**src/rtl/i2c_arbiter.sv**
```systemverilog
// i2c_arbiter: round-robin scheduler sharing one i2c_master among NUM_REQ requesters
// Optional watchdog: define I2C_ARB_TIMEOUT_EN to abort transfers that exceed TIMEOUT_CYCLES.
module i2c_arbiter #(
    parameter int NUM_REQ        = 4,
    parameter int TIMEOUT_CYCLES = 2000000
) (
    input  logic                 clk,
    input  logic                 rst_n,
    input  logic [NUM_REQ-1:0]   req_valid,
    input  logic [NUM_REQ*7-1:0] req_addr,
    input  logic [NUM_REQ-1:0]   req_op,
    input  logic [NUM_REQ*8-1:0] req_wdata,
    output logic [NUM_REQ-1:0]   req_ready,
    output logic [NUM_REQ-1:0]   rsp_valid,
    output logic [7:0]           rsp_rdata,
    output logic                 rsp_ack_err,
    output logic                 rsp_timeout,
    output logic                 m_newd,
    output logic [6:0]           m_addr,
    output logic                 m_op,
    output logic [7:0]           m_din,
    input  logic [7:0]           m_dout,
    input  logic                 m_busy,
    input  logic                 m_done,
    input  logic                 m_ack_err,
    output logic                 m_rst
);
    localparam int PW = $clog2(NUM_REQ);
    typedef enum logic [1:0] {IDLE, ISSUE, WAIT_DONE, GAP} state_t;
    state_t        state;
    logic [PW-1:0] ptr, gnt, gnt_nxt, idx;
    logic          expired;

    if (NUM_REQ < 2 || NUM_REQ > 8 || TIMEOUT_CYCLES < 2) begin : g_bad_cfg
        $error("i2c_arbiter: unsupported parameters");
    end

`ifdef I2C_ARB_TIMEOUT_EN
    logic [31:0] cnt;
    assign expired = (state == ISSUE || state == WAIT_DONE) && cnt == 32'(TIMEOUT_CYCLES - 1);
    // Cycle count of the active transfer; zero on the first ISSUE cycle
    always_ff @(posedge clk or negedge rst_n) begin
        if (!rst_n) cnt <= '0;
        else cnt <= (state == ISSUE || state == WAIT_DONE) ? cnt + 32'd1 : '0;
    end
`else
    assign expired = 1'b0;
`endif

    // Round-robin pick: scan from ptr upward, nearest pending requester wins
    always_comb begin
        gnt_nxt = ptr;
        idx = '0;
        for (int k = NUM_REQ - 1; k >= 0; k--) begin
            idx = PW'((int'(ptr) + k) % NUM_REQ);
            if (req_valid[idx]) gnt_nxt = idx;
        end
    end

    // Transaction sequencer with registered handshakes and master controls
    always_ff @(posedge clk or negedge rst_n) begin
        if (!rst_n) begin
            state       <= IDLE;
            ptr         <= '0;
            gnt         <= '0;
            req_ready   <= '0;
            rsp_valid   <= '0;
            rsp_rdata   <= '0;
            rsp_ack_err <= 1'b0;
            rsp_timeout <= 1'b0;
            m_newd      <= 1'b0;
            m_addr      <= '0;
            m_op        <= 1'b0;
            m_din       <= '0;
            m_rst       <= 1'b0;
        end else begin
            req_ready <= '0;
            rsp_valid <= '0;
            m_rst     <= 1'b0;
            case (state)
                IDLE: begin
                    if (|req_valid && !m_busy) begin
                        req_ready[gnt_nxt] <= 1'b1;
                        gnt    <= gnt_nxt;
                        ptr    <= PW'((int'(gnt_nxt) + 1) % NUM_REQ);
                        m_addr <= req_addr[7*gnt_nxt +: 7];
                        m_op   <= req_op[gnt_nxt];
                        m_din  <= req_wdata[8*gnt_nxt +: 8];
                        m_newd <= 1'b1;
                        state  <= ISSUE;
                    end
                end
                ISSUE, WAIT_DONE: begin
                    if (expired) begin
                        m_rst          <= 1'b1;
                        m_newd         <= 1'b0;
                        rsp_valid[gnt] <= 1'b1;
                        rsp_timeout    <= 1'b1;
                        rsp_ack_err    <= 1'b1;
                        rsp_rdata      <= '0;
                        state          <= GAP;
                    end else if (state == ISSUE) begin
                        if (m_busy) begin
                            m_newd <= 1'b0;
                            state  <= WAIT_DONE;
                        end
                    end else if (m_done) begin
                        rsp_valid[gnt] <= 1'b1;
                        rsp_ack_err    <= m_ack_err;
                        rsp_timeout    <= 1'b0;
                        rsp_rdata      <= m_op ? m_dout : 8'h00;
                        state          <= GAP;
                    end
                end
                default: state <= IDLE;
            endcase
        end
    end
endmodule
```
**config.mk**
```make
export PLATFORM = asap7
export DESIGN_NAME = i2c_arbiter
export DESIGN_NICKNAME = d
export VERILOG_FILES = /design/src/rtl/i2c_arbiter.sv
export SDC_FILE = /design/constraint.sdc
export NUM_CORES = 1
export LEC_CHECK = 0
export ABC_CLOCK_PERIOD_IN_PS = 198
export CORE_MARGIN = 1.5
export CORE_UTILIZATION = 36
export CORNER = BC
export CTS_CLUSTER_SIZE = 14
export DETAILED_ROUTE_END_ITERATION = 8
export DONT_BUFFER_PORTS = 1
export GPL_TIMING_DRIVEN = 0
export SYNTH_ARGS = -nofsm -noshare
export SYNTH_HDL_FRONTEND = slang
export SYNTH_SLANG_ARGS = --single-unit
```
**constraint.sdc**
```tcl
# times in ps, capacitances in fF
create_clock -name clk -period 198 [get_ports clk]
set_input_delay 39.6 -clock clk [delete_from_list [all_inputs] [get_ports clk]]
set_output_delay 39.6 -clock clk [all_outputs]
set_load 5 [all_outputs]
```
==> key figures, run 1 <==
Outcome
  – Outcome: finished with violations
  – Failing checks: negative setup slack

Synth
  – Mapped Area: ~34 µm²
  – Largest area contributor in the netlist: DFFASRHQNx1
  – Async S/R FF share, synth: 1.00
  – Commonest cells post-synth: INVx1 (43), DFFASRHQNx1 (40), AO21x1 (34)
  – Sequential share of the synthesized area: 0.442
  – Yosys warns: 1
  – Synth area leaders: DFFASRHQNx1 (44%), AO21x1 (8.7%), AND2x2 (6.9%)
  – Synth unique cells: 33
  – Top FF cell, synth: DFFASRHQNx1
  – Synth Area per Inst: 0.136 µm²
  – Most common cell in the netlist: INVx1
  – Yosys reg bits: 40
  – Top-area cell type share of the netlist area: 0.442
  – Cells after synthesis: 253

Worst setup path
  – Critical Path Start: ptr[0]
  – Slowest CP cell: DFFASRHQNx1
  – Depth of the most critical reg-to-reg path: 7
  – Worst path bufs/invs: 1
  – Critical Path End: m_din[6]
  – R2R Setup Slk: -11 ps
  – Type of origin of the critical path: register
  – Reg-to-reg endpoint: m_din[6]
  – WP depth: 7
  – Worst R2R Start: ptr[0]
  – Critical path cell sequence: OR2x2 -> AO22x2 -> AO221x2 -> BUFx6f -> NOR2x2 -> AO32x1 -> OR3x1
  – Critical Path End Type: register
  – Top delay family on crit path: compound AO/OA/AOI/OAI gates
  – Setup CP Type: reg -> reg
  – Critical Path RT: 224 ps
  – Maximum fanout along the worst path: 6
  – WP data arrival: about 240 ps
  – Crit path largest cell delay: 54 ps

Power and ir drop
  – Pwr Density: between 40,000 and 50,000 nW/µm²
  – Maximum vdd drop: 6570 µV
  – Sequential power share: 0.294
  – Leakage power: 20.1 nW
  – Total power: 1.70 mW
  – Clock share of power: 0.096
  – Comb power frac: 0.610
  – Switching share of power: 0.431
  – Int Pwr: 968 µW
  – Sw Pwr: 733 µW

Floorplanning
  – Initial Util: 0.374
  – DIE HEIGHT: 12.8 µm
  – Core area: 91.9 µm²
  – Cell Rows: 35
  – IO Pins: 117
  – Area of the die: 163 µm²
  – Die W: 12.8 µm

Layout
  – Number of diodes: 0
  – Area delta synth->final: 21.1%
  – FF/Latch Area: 15.2 µm²
  – Layout net count: 401
  – Multi-input logic area: 16.5 µm²
  – Layout fillers: between 400 and 500
  – Share of cells above drive strength 1: 0.312

Drt
  – DRC viols: 0
  – Vias per cell: 6.64
  – First-pass DRT Iterations: 3
  – Routed vias: 2,598
  – Wire per inst: 2.28 µm
  – M4 wire len: 107 µm
  – Initial drt markers: between 60 and 70
  – M2 Wirelength: roughly 300 µm
  – Total wire length: 890 µm
  – Wire length on M3: 373 µm
  – Antenna-violating nets left: 0

Timing
  – Finish-stage setup viols: 17
  – Tcrit/Tclk final: 1.05
  – Measured slew at the worst slew-check pin: 126 ps
  – Tmin final: 209 ps
  – Post-Route Setup TNS: -135 ps
  – Highest Clock Rate: 4790 MHz
  – Final Hold Fails: 0
  – Max-slew headroom: 0.607
  – Max-slew violation total from the final report: 0
  – Worst setup margin: -10.7 ps
  – Layout Skew: between 3 and 4 ps
  – RSZ-0062 raised after global routing: yes

GRT
  – First-pass GRT wire length: 1330 µm
  – GRT Overall Usage: 0.0640
  – Total congestion overflow: 0
  – Number of global-route vias before repair: 2,479
  – Largest net degree at the start of global routing: between 40 and 50

CTS
  – Clock-pin slew on the worst setup and hold paths: 27 ps
  – Clock latency on the worst-skew pair: between 30 and 40 ps
  – Root buffer cell: BUFx2
  – Htree depth: 2
  – Clock Sinks: 40
  – CTS max path bufs: 2
  – CTS Buf Count: 5
  – CTS tree: built

Worst hold path
  – Min-Delay Startpoint: req_wdata[20]
  – Worst min path class: in -> reg

Placement
  – Buffers on Ports: 0
  – Gpl congestion: ~0.53
  – Dpl hpwl: 703 µm

Job
  – Max-cap violation count: 0
==> metal layers <==
layer,vias up,track usage
M5,2,0.0435
M7,-,0
M1,965,-
M4,85,0.0339
M2,1336,0.128
M3,210,0.114
M6,0,0
==> kinds of logic after synthesis <==
logic type	count (synthesis)	share of synthesized area
compound gates	79	0.259
buf+inv	60	0.0985
flops	40	0.442
other cells	2	0.00255
simple gates	72	0.198
==> placed cells by master (no fill, tap or decap), types with 2 or more instances in the layout <==
master	count
INVx1	43
DFFASRHQNx1	40
TIEHIx1	40
AO21x1	34
AND3x1	25
BUFx2	20
AND2x2	20
BUFx3	13
AO221x1	11
BUFx6f	9
AND2x4	9
OR3x1	8
AO32x1	8
OA211x2	7
AO22x2	5
NOR2x2	4
AOI21x1	2
OA21x2	2
NAND2x2	2
AO221x2	2
OAI21x1	2
AOI22x1	2
TIELOx1	2
==> how the worst min path moves through the flow <==
stage | slack [ps] | endpoint | depth (start not counted)
3_3_place_gp | 24 | m_din[6] | 0
6_report | 5 | m_din[4] | 1
4_1_cts | 1 | m_addr[5] | 1
3_5_place_dp | 24 | req_ready[2] | 0
5_1_grt | 2 | m_din[4] | 1
2_1_floorplan | 23 | gnt[0] | 0
==> timing repair <==
action                     CTS  global route
hold buffers                 1             3
gates cloned                 1             1
resized for setup           13             3
setup buffers               14             0
pin swaps                    6             5
setup endpoints to repair   22            19
hold endpoints to repair    40             3
==> metrics by stage <==
stage	instances	hold slack, ps	utilization	setup slack [ps]	area (µm²)
after floorplan	293	22.7	-	-14.3	36.4
after global placement	363	24.2	0.418	-31.8	38.4
after detailed placement	363	24.2	0.418	-31.7	38.4
after CTS	387	1.18	0.449	-7.37	41.2
after global routing	391	2.42	0.453	-13.0	41.6
final	391	4.55	0.453	-10.7	41.6
==> final cells by class <==
class,instances,share of cell area
Multi-Input combinational cell,152,0.397
Sequential cell,40,0.365
Tap cell,70,0.0491
Inverter,44,0.0470
Tie cell,42,0.0442
Timing Repair Buffer,19,0.0428
Buffer,16,0.0389
Clock buffer,8,0.0165
==> flip-flops by register name, summed over array words and instances (netlist names) <==
signal,count
rsp_ack_err,1
rsp_rdata,8
m_op,1
state,2
rsp_valid,4
req_ready,4
m_newd,1
ptr,2
gnt,2
m_addr,7
m_din,8
==> power by group through the flow <==
stage | clock, mW | sequential, mW | combinational, mW
3_3_place_gp | 0 | 0.512 | 0.893
3_5_place_dp | 0 | 0.513 | 0.896
4_1_cts | 0.169 | 0.501 | 1.03
2_1_floorplan | 0 | 0.508 | 0.813
6_report | 0.163 | 0.501 | 1.04
5_1_grt | 0.174 | 0.507 | 1.08
Power figures use the tool's default switching activity.
==> run 2: changes to the inputs <==
Settings changed: PLACE_DENSITY set to 0.64.
==> run 2 against run 1 <==
Compared with the run above:
- the flow still finishes with violations (negative setup slack)
- flip-flop and latch count unchanged
- cell area decreased by 0.77%
- first-iteration DRC count increased by 35%
- final cell count fell by 1.3%
- sequential share of layout area grew 0.28 points
- critical path depth stayed put
- via count about the same
- sequential power barely moved
- global-route usage up 0.25 points
- combinational power about the same
- largest cell class unchanged
- largest power group unchanged
==> key figures, run 2 (synthesis results as in run 1) <==
Layout
  – Layout fillers: 498
  – Share of cells above drive strength 1: 0.297
  – Multi-input logic area: between 15 and 20 µm²
  – Fin cells: 386
  – Layout net count: a little under 400
  – Area delta synth->final: 20.2%
  – FF/Latch Area: 15.2 µm²
  – Leading cell type in the layout, fill and taps excluded: INVx1
  – Largest registers: m_din x8, rsp_rdata x8, m_addr x7
  – Number of diodes: 0
  – Final instance area: about 41 µm²
  – Commonest non-fill, non-tap cells in the layout: INVx1 (43), DFFASRHQNx1 (40), TIEHIx1 (40), AO21x1 (34), AND3x1 (25)

Worst setup path
  – WP data arrival: 247 ps
  – Critical Path End Type: register
  – R2R Setup Slk: -14 ps
  – Depth of the most critical reg-to-reg path: 7
  – Critical Path RT: 233 ps
  – Setup CP Type: reg -> reg
  – Type of origin of the critical path: register
  – Maximum fanout along the worst path: 7

Timing
  – Tcrit/Tclk final: 1.07
  – Tmin final: about 210 ps
  – WHS: 2.61 ps
  – Max-slew headroom: 0.599
  – Worst setup margin: -13.9 ps
  – Finish-stage setup viols: 19
  – Highest Clock Rate: 4720 MHz
  – Layout Skew: around 2.9 ps
  – Final Hold Fails: 0
  – RSZ-0062 raised after global routing: yes
  – Post-Route Setup TNS: -207 ps
  – Max-slew violation total from the final report: 0
  – Measured slew at the worst slew-check pin: 128 ps

GRT
  – Top Usage Layer GRT: M2
  – Largest net degree at the start of global routing: 41
  – Total congestion overflow: 0
  – Number of global-route vias before repair: 2,540
  – M4 GRT Util: 0.0348
  – M2 Usage GRT: 0.142
  – M3 usage: 0.117
  – First-pass GRT wire length: roughly 1400 µm
  – GRT Overall Usage: 0.0665

Placement
  – Placed insts: between 300 and 400
  – Buffers on Ports: 0
  – Dpl cell area: 38.4 µm²
  – Dpl hpwl: 720 µm
  – Gpl congestion: 0.540

Drt
  – DRC viols: 0
  – Routed vias: 2,599
  – Antenna-violating nets left: 0
  – First-pass DRT Iterations: 3
  – Wire per inst: 2.34 µm
  – Initial drt markers: 88
  – Total wire length: 903 µm
  – Vias per cell: 6.73

Floorplanning
  – Die W: between 10 and 15 µm
  – Area of the die: 163 µm²
  – Initial Util: 0.374
  – DIE HEIGHT: 12.8 µm
  – Core area: just over 90 µm²
  – Cell Rows: 35
  – IO Pins: between 100 and 150

Job
  – Max-cap violation count: 0

Outcome
  – Outcome: finished with violations
  – Failing checks: negative setup slack

Power and ir drop
  – Maximum vdd drop: 7560 µV
  – Sequential power share: 0.294
  – Total power: 1.70 mW
  – Int Pwr: 968 µW
  – Comb power frac: 0.603
  – Clock share of power: 0.102
  – Pwr Density: 41,300 nW/µm²
  – Leakage power: 19.8 nW
  – Sw Pwr: approximately 730 µW
  – Switching share of power: 0.432

CTS
  – Root buffer cell: BUFx2
  – Clock-pin slew on the worst setup and hold paths: approximately 26 ps
  – CTS tree: built
  – CTS Buf Count: 5
  – Htree depth: 2
  – CTS max path bufs: 2
  – Clock Sinks: 40
  – Clock latency on the worst-skew pair: 38 ps

Worst hold path
  – Worst Hold Depth: 1
  – Worst min path class: in -> reg
run 2: path summary, 6_finish.rpt:
path / startpoint / to
max: ptr[0] / m_din[0]
min: req_addr[15] / m_addr[1]
max reg2reg: ptr[0] / m_din[0]
min reg2reg: m_newd / m_newd
max in group asynchronous: rst_n / m_addr[1]
min in group asynchronous: rst_n / rsp_rdata[3]
run 2: stage by stage:
stage | utilization | setup WS [ps]
after floorplan | - | -14.3
after detailed placement | 0.418 | -31.9
after global placement | 0.418 | -30.8
final | 0.449 | -13.9
after CTS | 0.445 | -11.6
after global routing | 0.449 | -15.9
run 2: final cells by class:
class / instances / share of cell area
buffer: 16 / 0.0392
clock buffer: 7 / 0.0162
clock inverter: 1 / 0.00177
inverter: 44 / 0.0473
multi-input combinational: 152 / 0.399
sequential: 40 / 0.367
tap: 70 / 0.0495
tie: 42 / 0.0445
timing repair buffer: 14 / 0.0350
run 2: what timing repair did:
action / CTS / global route
endpoints found under the setup margin: 21 / 19
gates resized for setup: 13 / 6
pin swaps: 5 / 4
endpoints found under the hold margin: 40 / 0
setup buffers: 8 / 3
hold buffers: 1 / 0
gates cloned: 3 / 0
run 2: worst max-delay path: stages, from the launching register on:
cell and delay [ps]:
DFFASRHQNx1 55, OR2x2 22, AO22x2 21, AO221x2 37, BUFx6f 20, AND2x4 14, AO21x1 15, OA211x2 21
run 2: metal layers:
metal / up-vias / wire [µm]
M7: - / 0
M6: 0 / 0
M5: 2 / 89
M4: 71 / 116
M3: 211 / 368
M2: 1360 / 328
M1: 955 / -
run 2: power groups by stage:
stage | logic, mW | registers (mW) | clock network [mW]
4_1_cts | 1.01 | 0.501 | 0.179
3_3_place_gp | 0.895 | 0.512 | 0
3_5_place_dp | 0.900 | 0.513 | 0
5_1_grt | 1.08 | 0.508 | 0.188
6_report | 1.03 | 0.501 | 0.174
2_1_floorplan | 0.813 | 0.508 | 0
==> run 3: changes to the inputs <==
Settings changed: CORE_UTILIZATION 36 to 50, MAX_ROUTING_LAYER set to M5, PLACE_DENSITY 0.64 to 0.8.
==> run 3 against run 2 <==
Compared with the run above:
- the run still ends with negative setup slack unresolved
- hold slack worse by 0.99 ps
- clock power is 3% higher
- fmax is 1.6% higher
- count of clock-buffer cells in the layout stayed put
==> key figures, run 3 (synthesis results as in run 1) <==
Outcome
  – Outcome: finished with violations
  – Failing checks: negative setup slack

Drt
  – Wire length on M3: 366 µm
  – Initial drt markers: 93
  – Antenna-violating nets left: 0
  – Vias per cell: 6.83
  – Wire per inst: 2.23 µm
  – DRC viols: 0
  – M4 wire len: 102 µm
  – Routed vias: 2,597
  – First-pass DRT Iterations: 3
  – M2 Wirelength: 268 µm
  – Total wire length: 848 µm

GRT
  – M3 usage: 0.149
  – First-pass GRT wire length: approximately 1300 µm
  – Top Usage Layer GRT: M2
  – Total congestion overflow: 0
  – M2 Usage GRT: 0.156
  – GRT Overall Usage: 0.104
  – Number of global-route vias before repair: approximately 2,600
  – Largest net degree at the start of global routing: 41
  – M4 GRT Util: 0.0353

Placement
  – Pre-CTS WS: -30.5 ps
  – Dpl hpwl: 674 µm
  – Dpl cell area: 38.1 µm²
  – Buffers on Ports: 0
  – Gpl congestion: 0.585

Worst setup path
  – R2R Setup Slk: -10 ps
  – Setup CP Type: reg -> reg
  – Crit path largest cell delay: 55 ps
  – Type of origin of the critical path: register
  – Maximum fanout along the worst path: 6
  – WP data arrival: 247 ps
  – Critical Path End Type: register
  – Critical Path RT: roughly 240 ps
  – Critical path cell sequence: OR2x2 -> AO22x2 -> AO221x2 -> BUFx6f -> AND2x2 -> AO21x1 -> OA211x2
  – Slowest CP cell: DFFASRHQNx1

Floorplanning
  – DIE HEIGHT: around 11 µm
  – Initial Util: 0.513
  – Area of the die: 127 µm²
  – Cell Rows: 30
  – Core area: 66.9 µm²
  – Die W: 11.3 µm
  – IO Pins: 117

Timing
  – Final Hold Fails: 0
  – RSZ-0062 raised after global routing: yes
  – Max-slew violation total from the final report: 0
  – Layout Skew: about 4.8 ps
  – Max-slew headroom: 0.594
  – Tmin final: 208 ps
  – Tcrit/Tclk final: 1.05
  – Finish-stage setup viols: 18
  – WHS: 1.62 ps
  – Worst setup margin: -10.4 ps
  – Highest Clock Rate: 4800 MHz
  – Measured slew at the worst slew-check pin: 130 ps

CTS
  – CTS tree: built
  – CTS max path bufs: 2
  – Clock latency on the worst-skew pair: about 40 ps
  – Clock Sinks: 40
  – CTS Buf Count: 5
  – Root buffer cell: BUFx2
  – Htree depth: 2
  – Clock-pin slew on the worst setup and hold paths: 28 ps

Power and ir drop
  – Leakage power: 19.9 nW
  – Maximum vdd drop: 7820 µV
  – Pwr Density: 41,600 nW/µm²

Layout
  – Largest registers: m_din x8, rsp_rdata x8, m_addr x7
  – Layout fillers: 359
  – Share of cells above drive strength 1: 0.309
  – Number of diodes: 0
  – Leading cell type in the layout, fill and taps excluded: INVx1
  – Area delta synth->final: 19.9%
  – Final instance area: a little over 40 µm²
  – Commonest non-fill, non-tap cells in the layout: INVx1 (43), DFFASRHQNx1 (40), TIEHIx1 (40), AO21x1 (34), AND3x1 (25)
  – Layout net count: 400

Job
  – Max-cap violation count: 0

Worst hold path
  – Worst min path class: in -> reg
==> run 3: power by group <==
group          switching, mW  internal, mW  total [mW]  leakage (nW)
logic                  0.578         0.452        1.03          14.8
clock network         0.0980        0.0824       0.180         0.571
registers             0.0543         0.448       0.502          4.48
total                  0.730         0.982        1.71          19.9
==> run 3: critical path, delay by kind of cell (launching register included) <==
family	cells	cell delay, ps
flops	1	55
compound gates	4	95
simple gates	2	36
buf+inv	1	20
==> run 3: area by class of cell <==
cell class                      count  area (µm²)  share of cell area
Timing Repair Buffer               19        1.81              0.0439
Clock inverter                      1      0.0729             0.00177
Clock buffer                        7       0.714              0.0174
Tie cell                           42        1.84              0.0446
Sequential cell                    40        15.2               0.368
Buffer                             16        1.63              0.0397
Inverter                           44        1.95              0.0475
Multi-Input combinational cell    151        16.2               0.394
Tap cell                           60        1.75              0.0425
==> run 3: metal layers <==
metal  vias to the layer above  share of wire
M5                           0           0.13
M4                          76           0.12
M3                         223           0.43
M7                           -              0
M1                         962              -
M6                           0              0
M2                        1336           0.32
==> run 3: what timing repair did <==
action | CTS | global route
endpoints found under the hold margin | 40 | 1
pin swaps | 7 | 11
cloned | 1 | 0
resized for setup | 13 | 2
hold buffers | 1 | 1
setup buffers | 12 | 4
setup endpoints to repair | 21 | 18
==> run 3: final timing paths <==
path / start / cells past startpoint / endpoint
worst max-delay path: ptr[0] / 7 / m_addr[3]
worst max register to register: ptr[0] / 7 / m_addr[3]
max in group asynchronous: rst_n / 1 / m_din[1]
worst min-delay path: req_wdata[19] / 1 / m_din[3]
worst min register to register: m_newd / 1 / m_newd
min in group asynchronous: rst_n / 1 / req_ready[1]
==> run 3: stage by stage <==
step / std cells / utilization / setup TNS, ps / power, mW
after floorplan: 293 / - / -66.3 / 1.32
after global placement: 353 / 0.569 / -299 / 1.39
after detailed placement: 353 / 0.569 / -345 / 1.41
after CTS: 375 / 0.607 / -95.5 / 1.69
after global routing: 380 / 0.615 / -174 / 1.77
final: 380 / 0.615 / -117 / 1.71
